[src/rtl/mem_port_arbiter_if.sv]
// Bundles the fetch, load/store and memory-side signals of the memory port arbiter.
// Signals only, no logic and no latency of its own.
// No backpressure of its own: requesters hold req until gnt (the slave modport view).
// Ports: fetch (if_*), load/store (ls_*), memory pins (mem_*).
// Modports: slave = arbiter view; master = requester/memory view (testbench).
interface mem_port_arbiter_if #(
  parameter int AWIDTH = 32,
  parameter int DWIDTH = 32
);
  logic              if_req_i;
  logic [AWIDTH-1:0] if_addr_i;
  logic              if_gnt_o;
  logic              if_rvalid_o;
  logic [DWIDTH-1:0] if_rdata_o;

  logic              ls_req_i;
  logic              ls_we_i;
  logic [AWIDTH-1:0] ls_addr_i;
  logic [DWIDTH-1:0] ls_wdata_i;
  logic              ls_gnt_o;
  logic              ls_rvalid_o;
  logic [DWIDTH-1:0] ls_rdata_o;

  logic [AWIDTH-1:0] mem_addr_o;
  logic [DWIDTH-1:0] mem_data_o;
  logic              mem_read_en_o;
  logic              mem_write_en_o;
  logic [DWIDTH-1:0] mem_data_i;

  modport slave (
    input  if_req_i, if_addr_i,
    input  ls_req_i, ls_we_i, ls_addr_i, ls_wdata_i,
    input  mem_data_i,
    output if_gnt_o, if_rvalid_o, if_rdata_o,
    output ls_gnt_o, ls_rvalid_o, ls_rdata_o,
    output mem_addr_o, mem_data_o, mem_read_en_o, mem_write_en_o
  );

  modport master (
    output if_req_i, if_addr_i,
    output ls_req_i, ls_we_i, ls_addr_i, ls_wdata_i,
    output mem_data_i,
    input  if_gnt_o, if_rvalid_o, if_rdata_o,
    input  ls_gnt_o, ls_rvalid_o, ls_rdata_o,
    input  mem_addr_o, mem_data_o, mem_read_en_o, mem_write_en_o
  );
endinterface

[src/rtl/mem_port_arbiter.sv]
// Shares one single-port memory between fetch (read-only) and load/store (read/write).
// Latency: gnt -> mem enable 1 cycle; gnt -> rvalid 2+MEM_LAT cycles; stores retire in 2.
// Backpressure: grants only in IDLE, one transaction outstanding; other requests stay pending.
// Ports: clk, rst (sync, active high), bus (slave modport: fetch, load/store, memory pins).
module mem_port_arbiter #(
  parameter int AWIDTH  = 32,
  parameter int DWIDTH  = 32,
  parameter int MEM_LAT = 1,
  parameter int RR_EN   = 1
) (
  input  logic              clk,
  input  logic              rst,
  mem_port_arbiter_if.slave bus
);

  // Counter needs at least one bit even when MEM_LAT=0 (it is then unused).
  localparam int CW = (MEM_LAT > 0) ? $clog2(MEM_LAT + 1) : 1;
  localparam logic [CW-1:0] CNT_LOAD = (MEM_LAT > 0) ? CW'(MEM_LAT - 1) : '0;

  typedef enum logic [1:0] {S_IDLE, S_ISSUE, S_WAIT, S_RESP} state_t;

  state_t            state;
  state_t            state_nxt;

  logic              grant_if;
  logic              grant_ls;
  logic              grant_any;
  logic              grant_store;
  logic              capture;
  logic              if_rvalid;
  logic              ls_rvalid;

  logic              win_ls;      // winner of the transaction in flight
  logic              last_ls;     // winner of the most recent grant
  logic              we_q;        // transaction in flight is a store
  logic [CW-1:0]     cnt;

  logic [AWIDTH-1:0] mem_addr_q;
  logic [DWIDTH-1:0] mem_data_q;
  logic              mem_re_q;
  logic              mem_we_q;
  logic [DWIDTH-1:0] if_rdata_q;
  logic [DWIDTH-1:0] ls_rdata_q;

  // State register
  always_ff @(posedge clk) begin
    if (rst) state <= S_IDLE;
    else     state <= state_nxt;
  end

  // Next-state logic
  always_comb begin
    state_nxt = state;
    case (state)
      S_IDLE:  if (grant_any) state_nxt = S_ISSUE;
      S_ISSUE: begin
        if (we_q)              state_nxt = S_IDLE;
        else if (MEM_LAT == 0) state_nxt = S_RESP;
        else                   state_nxt = S_WAIT;
      end
      S_WAIT:  if (cnt == '0) state_nxt = S_RESP;
      S_RESP:  state_nxt = S_IDLE;
      default: state_nxt = S_IDLE;
    endcase
  end

  // Output logic: grants are combinational in IDLE; held off during reset so that
  // nothing is acknowledged that the reset would immediately discard.
  always_comb begin
    grant_if  = 1'b0;
    grant_ls  = 1'b0;
    if_rvalid = 1'b0;
    ls_rvalid = 1'b0;
    if (state == S_IDLE && !rst) begin
      if (bus.if_req_i && bus.ls_req_i) begin
        // Round-robin hands contention to whoever did not win last; otherwise LS first.
        if (RR_EN != 0 && last_ls) grant_if = 1'b1;
        else                       grant_ls = 1'b1;
      end else if (bus.if_req_i) begin
        grant_if = 1'b1;
      end else if (bus.ls_req_i) begin
        grant_ls = 1'b1;
      end
    end
    if (state == S_RESP) begin
      if_rvalid = !win_ls;
      ls_rvalid = win_ls;
    end
  end

  assign grant_any   = grant_if | grant_ls;
  assign grant_store = grant_ls & bus.ls_we_i;

  // Read data is sampled on the last cycle before RESP: end of ISSUE for a
  // combinational memory, otherwise when the WAIT countdown reaches zero.
  assign capture = (state == S_ISSUE && !we_q && MEM_LAT == 0) ||
                   (state == S_WAIT && cnt == '0);

  // Datapath. Memory pins are loaded at the grant edge so they are valid for exactly
  // the ISSUE cycle; grants only occur in IDLE, so they fall back to 0 one cycle later.
  always_ff @(posedge clk) begin
    if (rst) begin
      win_ls     <= 1'b0;
      last_ls    <= 1'b1;
      we_q       <= 1'b0;
      cnt        <= '0;
      mem_addr_q <= '0;
      mem_data_q <= '0;
      mem_re_q   <= 1'b0;
      mem_we_q   <= 1'b0;
      if_rdata_q <= '0;
      ls_rdata_q <= '0;
    end else begin
      if (grant_any) begin
        win_ls  <= grant_ls;
        last_ls <= grant_ls;
        we_q    <= grant_store;
      end
      mem_addr_q <= grant_any ? (grant_ls ? bus.ls_addr_i : bus.if_addr_i) : '0;
      mem_re_q   <= grant_any & ~grant_store;
      mem_we_q   <= grant_store;
      mem_data_q <= grant_store ? bus.ls_wdata_i : '0;

      if (state == S_ISSUE)                 cnt <= CNT_LOAD;
      else if (state == S_WAIT && cnt != '0) cnt <= cnt - 1'b1;

      if (capture) begin
        if (win_ls) ls_rdata_q <= bus.mem_data_i;
        else        if_rdata_q <= bus.mem_data_i;
      end
    end
  end

  assign bus.if_gnt_o       = grant_if;
  assign bus.ls_gnt_o       = grant_ls;
  assign bus.if_rvalid_o    = if_rvalid;
  assign bus.ls_rvalid_o    = ls_rvalid;
  assign bus.if_rdata_o     = if_rdata_q;
  assign bus.ls_rdata_o     = ls_rdata_q;
  assign bus.mem_addr_o     = mem_addr_q;
  assign bus.mem_data_o     = mem_data_q;
  assign bus.mem_read_en_o  = mem_re_q;
  assign bus.mem_write_en_o = mem_we_q;

endmodule

[src/flat_wrapper.sv]
// flat-port wrapper written by rule: the top's interface ports become plain ports
module mem_port_arbiter_flat 
#(
  parameter int AWIDTH  = 32,
  parameter int DWIDTH  = 32,
  parameter int MEM_LAT = 1,
  parameter int RR_EN   = 1
)
  (clk, rst, bus_if_req_i, bus_if_addr_i, bus_ls_req_i, bus_ls_we_i, bus_ls_addr_i, bus_ls_wdata_i, bus_mem_data_i, bus_if_gnt_o, bus_if_rvalid_o, bus_if_rdata_o, bus_ls_gnt_o, bus_ls_rvalid_o, bus_ls_rdata_o, bus_mem_addr_o, bus_mem_data_o, bus_mem_read_en_o, bus_mem_write_en_o);
  mem_port_arbiter_if #(.AWIDTH(AWIDTH), .DWIDTH(DWIDTH)) bus_i ();
  input  logic clk;
  input  logic rst;
  input wire logic [$bits(bus_i.if_req_i)-1:0] bus_if_req_i;
  input wire logic [$bits(bus_i.if_addr_i)-1:0] bus_if_addr_i;
  input wire logic [$bits(bus_i.ls_req_i)-1:0] bus_ls_req_i;
  input wire logic [$bits(bus_i.ls_we_i)-1:0] bus_ls_we_i;
  input wire logic [$bits(bus_i.ls_addr_i)-1:0] bus_ls_addr_i;
  input wire logic [$bits(bus_i.ls_wdata_i)-1:0] bus_ls_wdata_i;
  input wire logic [$bits(bus_i.mem_data_i)-1:0] bus_mem_data_i;
  output wire logic [$bits(bus_i.if_gnt_o)-1:0] bus_if_gnt_o;
  output wire logic [$bits(bus_i.if_rvalid_o)-1:0] bus_if_rvalid_o;
  output wire logic [$bits(bus_i.if_rdata_o)-1:0] bus_if_rdata_o;
  output wire logic [$bits(bus_i.ls_gnt_o)-1:0] bus_ls_gnt_o;
  output wire logic [$bits(bus_i.ls_rvalid_o)-1:0] bus_ls_rvalid_o;
  output wire logic [$bits(bus_i.ls_rdata_o)-1:0] bus_ls_rdata_o;
  output wire logic [$bits(bus_i.mem_addr_o)-1:0] bus_mem_addr_o;
  output wire logic [$bits(bus_i.mem_data_o)-1:0] bus_mem_data_o;
  output wire logic [$bits(bus_i.mem_read_en_o)-1:0] bus_mem_read_en_o;
  output wire logic [$bits(bus_i.mem_write_en_o)-1:0] bus_mem_write_en_o;
  assign bus_i.if_req_i = bus_if_req_i;
  assign bus_i.if_addr_i = bus_if_addr_i;
  assign bus_i.ls_req_i = bus_ls_req_i;
  assign bus_i.ls_we_i = bus_ls_we_i;
  assign bus_i.ls_addr_i = bus_ls_addr_i;
  assign bus_i.ls_wdata_i = bus_ls_wdata_i;
  assign bus_i.mem_data_i = bus_mem_data_i;
  assign bus_if_gnt_o = bus_i.if_gnt_o;
  assign bus_if_rvalid_o = bus_i.if_rvalid_o;
  assign bus_if_rdata_o = bus_i.if_rdata_o;
  assign bus_ls_gnt_o = bus_i.ls_gnt_o;
  assign bus_ls_rvalid_o = bus_i.ls_rvalid_o;
  assign bus_ls_rdata_o = bus_i.ls_rdata_o;
  assign bus_mem_addr_o = bus_i.mem_addr_o;
  assign bus_mem_data_o = bus_i.mem_data_o;
  assign bus_mem_read_en_o = bus_i.mem_read_en_o;
  assign bus_mem_write_en_o = bus_i.mem_write_en_o;
  mem_port_arbiter #(.AWIDTH(AWIDTH), .DWIDTH(DWIDTH), .MEM_LAT(MEM_LAT), .RR_EN(RR_EN)) u_core (.clk(clk), .rst(rst), .bus(bus_i));
endmodule
[config.mk]
export PLATFORM = asap7
export DESIGN_NAME = mem_port_arbiter_flat
export DESIGN_NICKNAME = d
export VERILOG_FILES = /design/src/rtl/mem_port_arbiter_if.sv /design/src/rtl/mem_port_arbiter.sv /design/src/flat_wrapper.sv
export SDC_FILE = /design/constraint.sdc
export NUM_CORES = 1
export LEC_CHECK = 0
export ABC_AREA = 1
export BUFFER_PORTS_ARGS = -buffer_cell BUFx3_ASAP7_75t_R
export CORE_MARGIN = 2.5
export CORE_UTILIZATION = 51
export CORNER = TC
export CTS_CLUSTER_DIAMETER = 30
export DETAILED_ROUTE_END_ITERATION = 10
export GPL_TIMING_DRIVEN = 0
export PLACE_DENSITY = 0.85
export REMOVE_ABC_BUFFERS = 1
export SLEW_MARGIN = 10
export SYNTH_ARGS = -nofsm -noshare
export SYNTH_HDL_FRONTEND = slang
export SYNTH_SLANG_ARGS = --single-unit
[constraint.sdc]
# times in ps, capacitances in fF
create_clock -name clk -period 311 [get_ports clk]
set_input_delay 46.65 -clock clk [delete_from_list [all_inputs] [get_ports clk]]
set_output_delay 46.65 -clock clk [all_outputs]
set_load 10 [all_outputs]
==> impl_summary.log, run 1 <==
INFO  metric ioPinCount = between 200 and 300
INFO  metric wirelength_m2 = 962 um
INFO  metric critical_path_required = approximately 260 ps
INFO  metric synthTopCellsByArea = DFFHQNx1 (43%), NAND3x1 (17%), AOI21x1 (12%)
INFO  metric syn_area_per_cell = around 0.14 um2
INFO  metric failed_checks = hold timing, setup timing
INFO  metric multi_input_gate_area = roughly 43 um2
INFO  metric m3RoutedLength = about 1300 um
INFO  metric setup.worst_path.start = u_core.state[1]
INFO  metric final_critical_path_setup_slack = -0.610 ps
INFO  metric yosys_most_used_dff = DFFHQNx1
INFO  metric finalNetCount = around 1300
INFO  metric worstHoldPathType = input pin to flop
INFO  metric clk-insertion-delay-late = 84 ps
INFO  metric synthesis.yosys.warnings = 1
INFO  metric initial_utilization = 52.3%
INFO  metric synthDistinctLibCells = 18
INFO  metric clock_tree.buffer_depth = 2
INFO  metric power.share.switching = around two fifths
INFO  metric drtPass1Iterations = 4
INFO  metric drive_above_1_share = between 40% and 50%
INFO  metric clk_transition_reported_paths = around 18 ps
INFO  metric timing.final.hold_violations = 1
INFO  metric numCtsBuffers = 17
INFO  metric number_of_h_tree_levels = 4
INFO  metric internal_power = 1050 uW
INFO  metric timing.critical_path.from_type = flop
INFO  metric drv.max_cap_violation_count = 0
INFO  metric routed_antenna_nets = 0
INFO  metric register_area = 39.7 um2
INFO  metric design.core.area = about 180 um2
INFO  metric final-max-slew-violation-count = 0
INFO  metric leakage = between 0.1 and 0.15 uW
INFO  metric syn_area = 93.1 um2
INFO  metric run_status = complete, but fails checks
INFO  metric post_synth_most_frequent_cells = INVx1 (141), DFFHQNx1 (136), AOI21x1 (99)
INFO  metric placement_rows = 49
INFO  metric floorplan.die.width = 18.5 um
INFO  metric worst-slew-pin-transition = approximately 250 ps
INFO  metric worst_r2r_startpoint = u_core.state[1]
INFO  metric grt_pass1_wl = roughly 4500 um
INFO  metric final.min_clock_period = around 310 ps
INFO  metric power.sequential.fraction = about a third
INFO  metric drt_drc_violations_left = 0
INFO  metric clock_power_share = between 30 and 40%
INFO  metric routed_wl = ~3000 um
INFO  metric io_buffer_count = approximately 270
INFO  metric die_height = around 19 um
INFO  metric cts.sinks = 136
INFO  metric finalClockSkew = 5.93 ps
INFO  metric place_hpwl = 1930 um
INFO  metric share_comb_of_total_power = a little over a third
INFO  metric vdd_drop_max = roughly 0.0054 V
INFO  metric ys_seq_elements = between 100 and 150
INFO  metric rsz_0062_raised_after_global_routing = true
INFO  metric vias = around 7800
INFO  metric data_arrival_time_of_the_critical_path = roughly 260 ps
INFO  metric pin_count_of_the_biggest_net_entering_global_routing = 35
INFO  metric drt_iter0_markers = 135
INFO  metric p_per_area = around 12000 nW/um2
INFO  metric synthArstFlopShare = 0%
INFO  metric critPathKind = flop to output port
INFO  metric m4_wirelength = 588 um
INFO  metric finalSetupViolations = 1
INFO  metric yosys.area.top_type = DFFHQNx1
INFO  metric synth_cells = roughly 700
INFO  metric antenna_cells_inserted = 0
INFO  metric cp_max_fo = 3
INFO  metric routability_congestion = roughly 0.55
INFO  metric grt_pass1_vias = 7616
INFO  metric timing.slew.headroom = between 20% and 30%
INFO  metric min_period_over_period = 100%
INFO  metric post_drt_wl_per_cell = about 2.4 um
INFO  metric synth.most_common_cell = INVx1
INFO  metric grt_overflow_total = 0
INFO  metric tritoncts = done
INFO  metric setup.worst_path.end_class = output port
INFO  metric whs = -0.198 ps
INFO  metric groute.usage.overall = between 10% and 20%
INFO  metric die-area = 343 um2
INFO  metric p_switching = around 680 uW
INFO  metric synth_sequential_area_ratio = between 40 and 50%
INFO  metric max_clock_freq = about 3200 MHz
INFO  metric root_buffer = BUFx4
INFO  metric synthDominantCellAreaShare = 42.6%
INFO  metric number_of_inserted_filler_cells_in_the_final_layout = ~660
INFO  metric holdCritStartpoint = rst
INFO  metric syn_to_final_growth = 51.1%
INFO  metric totalPowerFinal = around 1700 uW
INFO  metric via_per_inst = 6.32
==> per-stage QoR <==
step,setup slack (ps),TNS (ps),utilization [%],std cells,instance area [um2]
3_3_place_gp,-957,-80407,64.5,991,115
6_report,-0.610,-0.610,79.1,1234,141
2_1_floorplan,-722,-56361,-,627,88.6
5_1_grt,-10.4,-20.5,79.1,1234,141
4_1_cts,-1.86,-1.86,79.2,1234,141
3_5_place_dp,-180,-12667,66.9,1007,119
==> cells in the final DEF (no fill, tap or decap), drive strengths merged <==
cell,Yosys,final
OAI21,67,67
NOR2,5,6
BUF,53,490
NAND2,38,39
DFFHQN,136,136
AOI21,99,99
AND3,5,7
NAND3,97,97
AND2,36,36
AO21,1,1
CKINVDC,0,8
INV,143,150
==> path summary, 6_finish.rpt <==
check	end	slack, ps	depth (start not counted)
max	bus_if_gnt_o	-0.6	4
min	u_core.bus.if_rdata_o[1]	-0.2	2
max reg2reg	u_core.bus.mem_addr_o[23]	6	5
min reg2reg	u_core.last_ls	61	1
==> sequential cells by signal, summed over array words and instances (netlist names) <==
register and flops:
u_core.bus.if_rdata_o 32, u_core.bus.ls_rdata_o 32, u_core.bus.mem_addr_o 32, u_core.bus.mem_data_o 32
u_core.state 2, u_core.bus.mem_read_en_o 1, u_core.bus.mem_write_en_o 1, u_core.cnt 1
u_core.last_ls 1, u_core.we_q 1, u_core.win_ls 1
==> logic make-up after synthesis <==
family	after synthesis	share of synthesized area, %
buffers and inverters	196	11.6
AND/OR/NAND/NOR	181	24.9
AO/OA/AOI/OAI	167	20.9
flip-flops	136	42.6
==> what timing repair did <==
action,in CTS,in global routing
resized for setup,11,4
pin swaps,4,2
gates cloned,5,0
setup endpoints to repair,138,47
hold endpoints to repair,129,1
setup buffers,12,0
hold buffers,178,1
==> power by group through the flow <==
stage               logic, uW  clock network [uW]  registers, uW
global placement          475                   0            635
detailed placement        522                   0            623
finish                    598                 529            597
floorplan                 337                   0            631
CTS                       599                 530            596
global route              619                 548            597
==> metal layers <==
| layer | part of all wire (%) | track usage (%) | vias up |
|---|---|---|---|
| M1 | - | - | 3016 |
| M7 | 0 | 0 | - |
| M2 | 32 | 20.3 | 4032 |
| M5 | 5.2 | 3.66 | 2 |
| M4 | 20 | 9.02 | 120 |
| M6 | 0 | 0 | 0 |
| M3 | 43 | 19.1 | 624 |
==> cell type report <==
cell class              instances  area share (%)
clock inverters                15            2.46
well taps                      98            2.03
flip-flops and latches        136            28.2
multi-input cells             352            30.7
inverters                     143            4.55
repair buffers                473            29.6
clock buffers                  17            2.39
==> critical path, stage by stage, from the launching register on <==
cell and delay [ps]:
DFFHQNx1 70, NAND2x2 30, NOR2x2 21, AND2x4 30
BUFx4f 27
No activity file was read; power rests on OpenSTA's default activity.
==> run 2: changes to the inputs <==
- SKIP_LAST_GASP: default -> 1
==> run 2 against run 1 <==
  * The flow still finishes with violations (hold timing, setup timing)
  * Sequential cell count is the same
  * Register-to-register slack got worse by 2 ps
  * Combinational power about the same
  * Clock power hardly changed
  * Routed wire length is 1.9% higher
  * Hold slack got worse by 0.067 ps
==> impl_summary.log, run 2 (synthesized netlist as in run 1, its figures left out) <==
INFO  metric setup.worst_path.start = u_core.state[1] (unchanged)
INFO  metric layout_commonest_cell = BUFx3 (unchanged)
INFO  metric min_period_over_period = 101% (was 100%)
INFO  metric reg2reg_setup_slack = 4 ps (was 6 ps)
INFO  metric setup.worst_path.end_class = output port (unchanged)
INFO  metric post_route_cell_area = 141 um2 (about the same)
INFO  metric timing.final.hold_violations = 1 (unchanged)
INFO  metric cts.sinks = 136 (unchanged)
INFO  metric io_buffer_count = 266 (unchanged)
INFO  metric via_per_inst = 6.38 (was 6.32)
INFO  metric design.core.area = 178 um2 (unchanged)
INFO  metric antenna_cells_inserted = 0 (unchanged)
INFO  metric drtPass1Iterations = 4 (unchanged)
INFO  metric clk_transition_reported_paths = 18 ps (about the same)
INFO  metric vias = 7877 (was 7794)
INFO  metric finalSetupViolations = 1 (unchanged)
INFO  metric pin_count_of_the_biggest_net_entering_global_routing = 35 (unchanged)
INFO  metric tritoncts = done (unchanged)
INFO  metric initial_utilization = 52.3% (unchanged)
INFO  metric worst-slew-pin-transition = 252 ps (was 251 ps)
INFO  metric syn_to_final_growth = 51.0% (was 51.1%)
INFO  metric final-max-slew-violation-count = 0 (unchanged)
INFO  metric grt_pass1_wl = 4560 um (was 4480 um)
INFO  metric finalSetupTns = -2.12 ps (was -0.610 ps)
INFO  metric clock_tree.buffer_depth = 2 (unchanged)
INFO  metric timing.slew.headroom = 21.3% (was 21.4%)
INFO  metric die_height = 18.5 um (unchanged)
INFO  metric number_of_inserted_filler_cells_in_the_final_layout = 665 (was 663)
INFO  metric dpl_cell_area = 119 um2 (unchanged)
INFO  metric critPathKind = flop to output port (unchanged)
INFO  metric run_status = complete, but fails checks (unchanged)
INFO  metric rsz_0062_raised_after_global_routing = true (unchanged)
INFO  metric finalClockSkew = 5.59 ps (was 5.93 ps)
INFO  metric drt_iter0_markers = 118 (was 135)
INFO  metric root_buffer = BUFx4 (unchanged)
INFO  metric final.min_clock_period = 313 ps (was 312 ps)
INFO  metric grt_pass1_vias = 7637 (was 7616)
INFO  metric leakage = 0.140 uW (about the same)
INFO  metric vdd_drop_max = 0.00536 V (was 0.00538 V)
INFO  metric timing.critical_path.from_type = flop (unchanged)
INFO  metric holdCritStartpoint = rst (unchanged)
INFO  metric multi_input_gate_area = 43.2 um2 (about the same)
INFO  metric placement_rows = 49 (unchanged)
INFO  metric final_critical_path_setup_slack = -2.12 ps (was -0.610 ps)
INFO  metric drt_drc_violations_left = 0 (unchanged)
INFO  metric whs = -0.265 ps (was -0.198 ps)
INFO  metric post_drt_wl_per_cell = 2.47 um (was 2.42 um)
INFO  metric layout_common_cells = BUFx3 (275), BUFx2 (180), INVx1 (140) (was BUFx3 (273), BUFx2 (179), INVx1 (138))
INFO  metric routed_antenna_nets = 0 (unchanged)
INFO  metric groute.usage.overall = 10.7% (was 10.5%)
INFO  metric grt_overflow_total = 0 (unchanged)
INFO  metric failed_checks = hold timing, setup timing (unchanged)
INFO  metric data_arrival_time_of_the_critical_path = 266 ps (was 265 ps)
INFO  metric worst_r2r_startpoint = u_core.state[1] (unchanged)
INFO  metric max_clock_freq = 3190 MHz (was 3210 MHz)
INFO  metric critical_path_required = 264 ps (about the same)
INFO  metric routability_congestion = 0.555 (unchanged)
INFO  metric cp_max_fo = 3 (unchanged)
INFO  metric ioPinCount = 267 (unchanged)
INFO  metric register_area = 39.7 um2 (unchanged)
INFO  metric floorplan.die.width = 18.5 um (unchanged)
INFO  metric drive_above_1_share = 48.7% (was 48.9%)
INFO  metric routed_wl = 3050 um (was 2990 um)
INFO  metric clk-insertion-delay-late = 84 ps (about the same)
INFO  metric finalNetCount = 1257 (was 1256)
INFO  metric numCtsBuffers = 17 (unchanged)
INFO  metric place_hpwl = 1930 um (unchanged)
INFO  metric number_of_h_tree_levels = 4 (unchanged)
INFO  metric die-area = 343 um2 (unchanged)
INFO  metric p_per_area = 12300 nW/um2 (about the same)
INFO  metric worstHoldPathType = input pin to flop (unchanged)
INFO  metric drv.max_cap_violation_count = 0 (unchanged)
run 2: path summary, 6_finish.rpt:
check,cells after the start,to
worst max-delay path,4,bus_if_gnt_o
worst min-delay path,2,u_core.bus.if_rdata_o[1]
worst max register to register,5,u_core.bus.mem_addr_o[24]
worst min register to register,1,u_core.last_ls
run 2: critical path, cell delays in order, from the launching register on:
cell,delay (ps)
DFFHQNx1,67
NAND2x2,28
NOR2x2,20
AND2x2,32
BUFx3,31
run 2: what timing repair did:
item                                   CTS  global route
setup endpoints to repair              138            48
hold buffers                           178             2
gates resized for setup                  7             2
cloned                                   5             0
pin swaps                                4             1
setup buffers                           12             0
endpoints found under the hold margin  129             2
run 2: layer usage:
metal,vias up,routed length (um),GRT usage [%],share of wire [%]
M6,0,0,0,0
M4,113,592,9.05,19
M1,3018,-,-,-
M5,2,158,3.71,5.2
M3,651,1320,19.6,43
M7,-,0,0,0
M2,4093,973,20.6,32
run 2: report_power, final:
group / internal (uW) / leakage (uW) / switching (uW)
clock: 261 / 0.00737 / 267
combinational: 203 / 0.102 / 395
sequential: 582 / 0.0302 / 14.3
total: 1050 / 0.140 / 677
run 2: cell type report:
class	instances	share of cell area (%)
timing repair buffer	474	29.6
multi-input combinational	352	30.7
inverter	143	4.53
tap	98	2.03
clock inverter	15	2.46
sequential	136	28.2
clock buffer	17	2.40
run 2: metrics by stage:
step           std cells  power (uW)  utilization [%]  setup WS (ps)
3_3_place_gp         991        1110             64.5           -957
6_report            1235        1720             79.0          -2.12
2_1_floorplan        627         968                -           -722
4_1_cts             1234        1720             79.1          -3.98
5_1_grt             1235        1760             79.0          -11.4
3_5_place_dp        1007        1140             66.9           -180
==> run 3: changes to the inputs <==
- CORE_MARGIN: 2.5 -> 1
==> run 3 against run 2 <==
  * The run now ends clean
  * Worst setup slack improved by 2.2 ps
  * Combinational power increased by 3.7%
  * Sequential share of layout area is 0.30 points lower
  * Register-to-register slack gained 7 ps
  * Critical path depth up 1
  * Non-clock buffer count up 7
  * Die area is 30% lower
  * Utilization is 0.84 points higher
  * Largest cell class unchanged
  * Largest power group unchanged
==> impl_summary.log, run 3 (synthesized netlist as in run 1, its figures left out) <==
INFO  metric p_per_area = 12900 nW/um2 (was 12300 nW/um2)
INFO  metric number_of_h_tree_levels = 4 (unchanged)
INFO  metric drive_above_1_share = 49.3% (was 48.7%)
INFO  metric placement_rows = 49 (unchanged)
INFO  metric totalPowerFinal = 1840 uW (was 1720 uW)
INFO  metric grt_pass1_wl = 3970 um (was 4560 um)
INFO  metric initial_utilization = 52.3% (unchanged)
INFO  metric vias = 7855 (was 7877)
INFO  metric ioPinCount = 267 (unchanged)
INFO  metric critical-path-top-delay-family = flip-flops (was simple AND/OR/NAND/NOR gates)
INFO  metric syn_to_final_growth = 52.6% (was 51.0%)
INFO  metric rsz_0062_raised_after_global_routing = true (unchanged)
INFO  metric worst-slew-pin-transition = 196 ps (was 252 ps)
INFO  metric routed_wl = 2620 um (was 3050 um)
INFO  metric finalSetupTns = 0 ps (was -2.12 ps)
INFO  metric final-max-slew-violation-count = 0 (unchanged)
INFO  metric routability_congestion = 0.562 (was 0.555)
INFO  metric drt_iter0_markers = 169 (was 118)
INFO  metric clock_tree.buffer_depth = 2 (unchanged)
INFO  metric design.core.area = 178 um2 (unchanged)
INFO  metric leakage = 0.144 uW (was 0.140 uW)
INFO  metric power.share.switching = 36.5% (was 39.3%)
INFO  metric clk-insertion-delay-late = 85 ps (was 84 ps)
INFO  metric routed_antenna_nets = 0 (unchanged)
INFO  metric drtPass1Iterations = 4 (unchanged)
INFO  metric cell_chain_critical_path = NAND2x2, NOR2x2, BUFx12f, AND2x4, BUFx12f (was NAND2x2, NOR2x2, AND2x2, BUFx3)
INFO  metric critical_path.slowest_cell = DFFHQNx2 (was DFFHQNx1)
INFO  metric finalClockSkew = 7.86 ps (was 5.59 ps)
INFO  metric timing.final.hold_violations = 0 (was 1)
INFO  metric vdd_drop_max = 0.00513 V (was 0.00536 V)
INFO  metric drv.max_cap_violation_count = 0 (unchanged)
INFO  metric power.sequential.fraction = 32.5% (was 34.6%)
INFO  metric critical_path_required = 264 ps (about the same)
INFO  metric run_status = finished, final reports clean (was complete, but fails checks)
INFO  metric dp_cells = 1006 (was 1007)
INFO  metric finalNetCount = 1264 (was 1257)
INFO  metric drt_drc_violations_left = 0 (unchanged)
INFO  metric max_clock_freq = 3220 MHz (was 3190 MHz)
INFO  metric fin_util = 79.9% (was 79.0%)
INFO  metric numCtsBuffers = 17 (unchanged)
INFO  metric internal_power = 1170 uW (was 1050 uW)
INFO  metric final.min_clock_period = 311 ps (was 313 ps)
INFO  metric post_route_cell_area = 142 um2 (was 141 um2)
INFO  metric timing.critical_path.from_type = flop (unchanged)
INFO  metric finalSetupViolations = 0 (was 1)
INFO  metric cts.sinks = 136 (unchanged)
INFO  metric dpl_cell_area = 118 um2 (was 119 um2)
INFO  metric root_buffer = BUFx4 (unchanged)
INFO  metric p_switching = 669 uW (was 677 uW)
INFO  metric crit_buf_inv = 2 (was 1)
INFO  metric min_period_over_period = 100% (was 101%)
INFO  metric finalNonFillerCells = 1242 (was 1235)
INFO  metric critPathKind = flop to output port (unchanged)
INFO  metric setup.worst_path.end_class = output port (unchanged)
INFO  metric max_stage_delay = 68 ps (was 67 ps)
INFO  metric die-area = 241 um2 (was 343 um2)
INFO  metric antenna_cells_inserted = 0 (unchanged)
INFO  metric pin_count_of_the_biggest_net_entering_global_routing = 70 (was 35)
INFO  metric cell_repeated_most_along_the_worst_path = BUFx12f
INFO  metric tritoncts = done (unchanged)
INFO  metric groute.usage.overall = 12.9% (was 10.7%)
INFO  metric timing.slew.headroom = 38.8% (was 21.3%)
INFO  metric share_comb_of_total_power = 33.8% (was 34.7%)
INFO  metric cp_max_fo = 2 (was 3)
INFO  metric post_drt_wl_per_cell = 2.11 um (was 2.47 um)
INFO  metric floorplan.die.width = 15.5 um (was 18.5 um)
INFO  metric layout_common_cells = BUFx3 (287), BUFx2 (172), INVx1 (138) (was BUFx3 (275), BUFx2 (180), INVx1 (140))
INFO  metric via_per_inst = 6.32 (was 6.38)
INFO  metric grt_overflow_total = 0 (unchanged)
INFO  metric grt_pass1_vias = 7704 (was 7637)
INFO  metric layout_commonest_cell = BUFx3 (unchanged)
INFO  metric io_buffer_count = 266 (unchanged)
INFO  metric place_hpwl = 1480 um (was 1930 um)
INFO  metric die_height = 15.5 um (was 18.5 um)
INFO  metric worstHoldPathType = input pin to flop (unchanged)
INFO  metric clock_power_share = 33.7% (was 30.7%)
INFO  metric clk_transition_reported_paths = 17 ps (was 18 ps)
INFO  metric data_arrival_time_of_the_critical_path = 264 ps (was 266 ps)
## run 3: worst paths after layout
check / startpoint / to / depth (start not counted) / slack (ps)
worst max-delay path: u_core.state[0] / bus_if_gnt_o / 5 / 0.09
worst min-delay path: bus_if_addr_i[0] / u_core.bus.mem_addr_o[0] / 4 / 1
worst max register to register: u_core.last_ls / u_core.bus.mem_data_o[16] / 8 / 12
worst min register to register: u_core.bus.if_rdata_o[20] / u_core.bus.if_rdata_o[20] / 3 / 63
## run 3: layout make-up
| cell class | count | area, um2 |
|---|---|---|
| Clock buffer | 21 | 4.88 |
| Clock inverter | 11 | 2.38 |
| Fill cell | 656 | 35.8 |
| Inverter | 143 | 6.52 |
| Multi-Input combinational cell | 352 | 43.3 |
| Sequential cell | 136 | 39.7 |
| Tap cell | 98 | 2.86 |
| Timing Repair Buffer | 481 | 42.4 |
## run 3: timing repair
item / in CTS / in global routing
gates cloned: 4 / 0
resized for setup: 25 / 13
setup buffers: 15 / 15
endpoints found under the hold margin: 129 / 2
endpoints found under the setup margin: 138 / 70
hold buffers: 170 / 2
pin swaps: 5 / 2
## run 3: routing by layer
layer / wire length, um / part of all wire [%] / GRT usage [%] / vias to the layer above
M1: - / - / - / 3032
M3: 1280 / 49 / 26.1 / 633
M5: 105 / 4.0 / 4.01 / 0
M6: 0 / 0 / 0 / 0
M4: 423 / 16 / 8.12 / 126
M2: 810 / 31 / 24.8 / 4064
M7: 0 / 0 / 0 / -
## run 3: power by group through the flow
| stage | Sequential [uW] | Combinational, uW | Clock [uW] |
|---|---|---|---|
| final | 596 | 620 | 619 |
| after floorplan | 631 | 337 | 0 |
| after detailed placement | 619 | 523 | 0 |
| after CTS | 596 | 596 | 617 |
| after global placement | 635 | 470 | 0 |
| after global routing | 597 | 639 | 634 |
## run 3: per-stage QoR
| step | hold slack [ps] | setup slack, ps |
|---|---|---|
| after global routing | -1.43 | -8.79 |
| after CTS | 0.0540 | 0.203 |
| after detailed placement | 58.9 | -339 |
| after floorplan | 41.4 | -722 |
| final | 1.31 | 0.0892 |
| after global placement | 57.6 | -945 |
## run 3: tightest hold or removal path, stage by stage
cell and delay, ps:
BUFx2 15, BUFx3 16, NAND2x1 12, AOI21x1 10
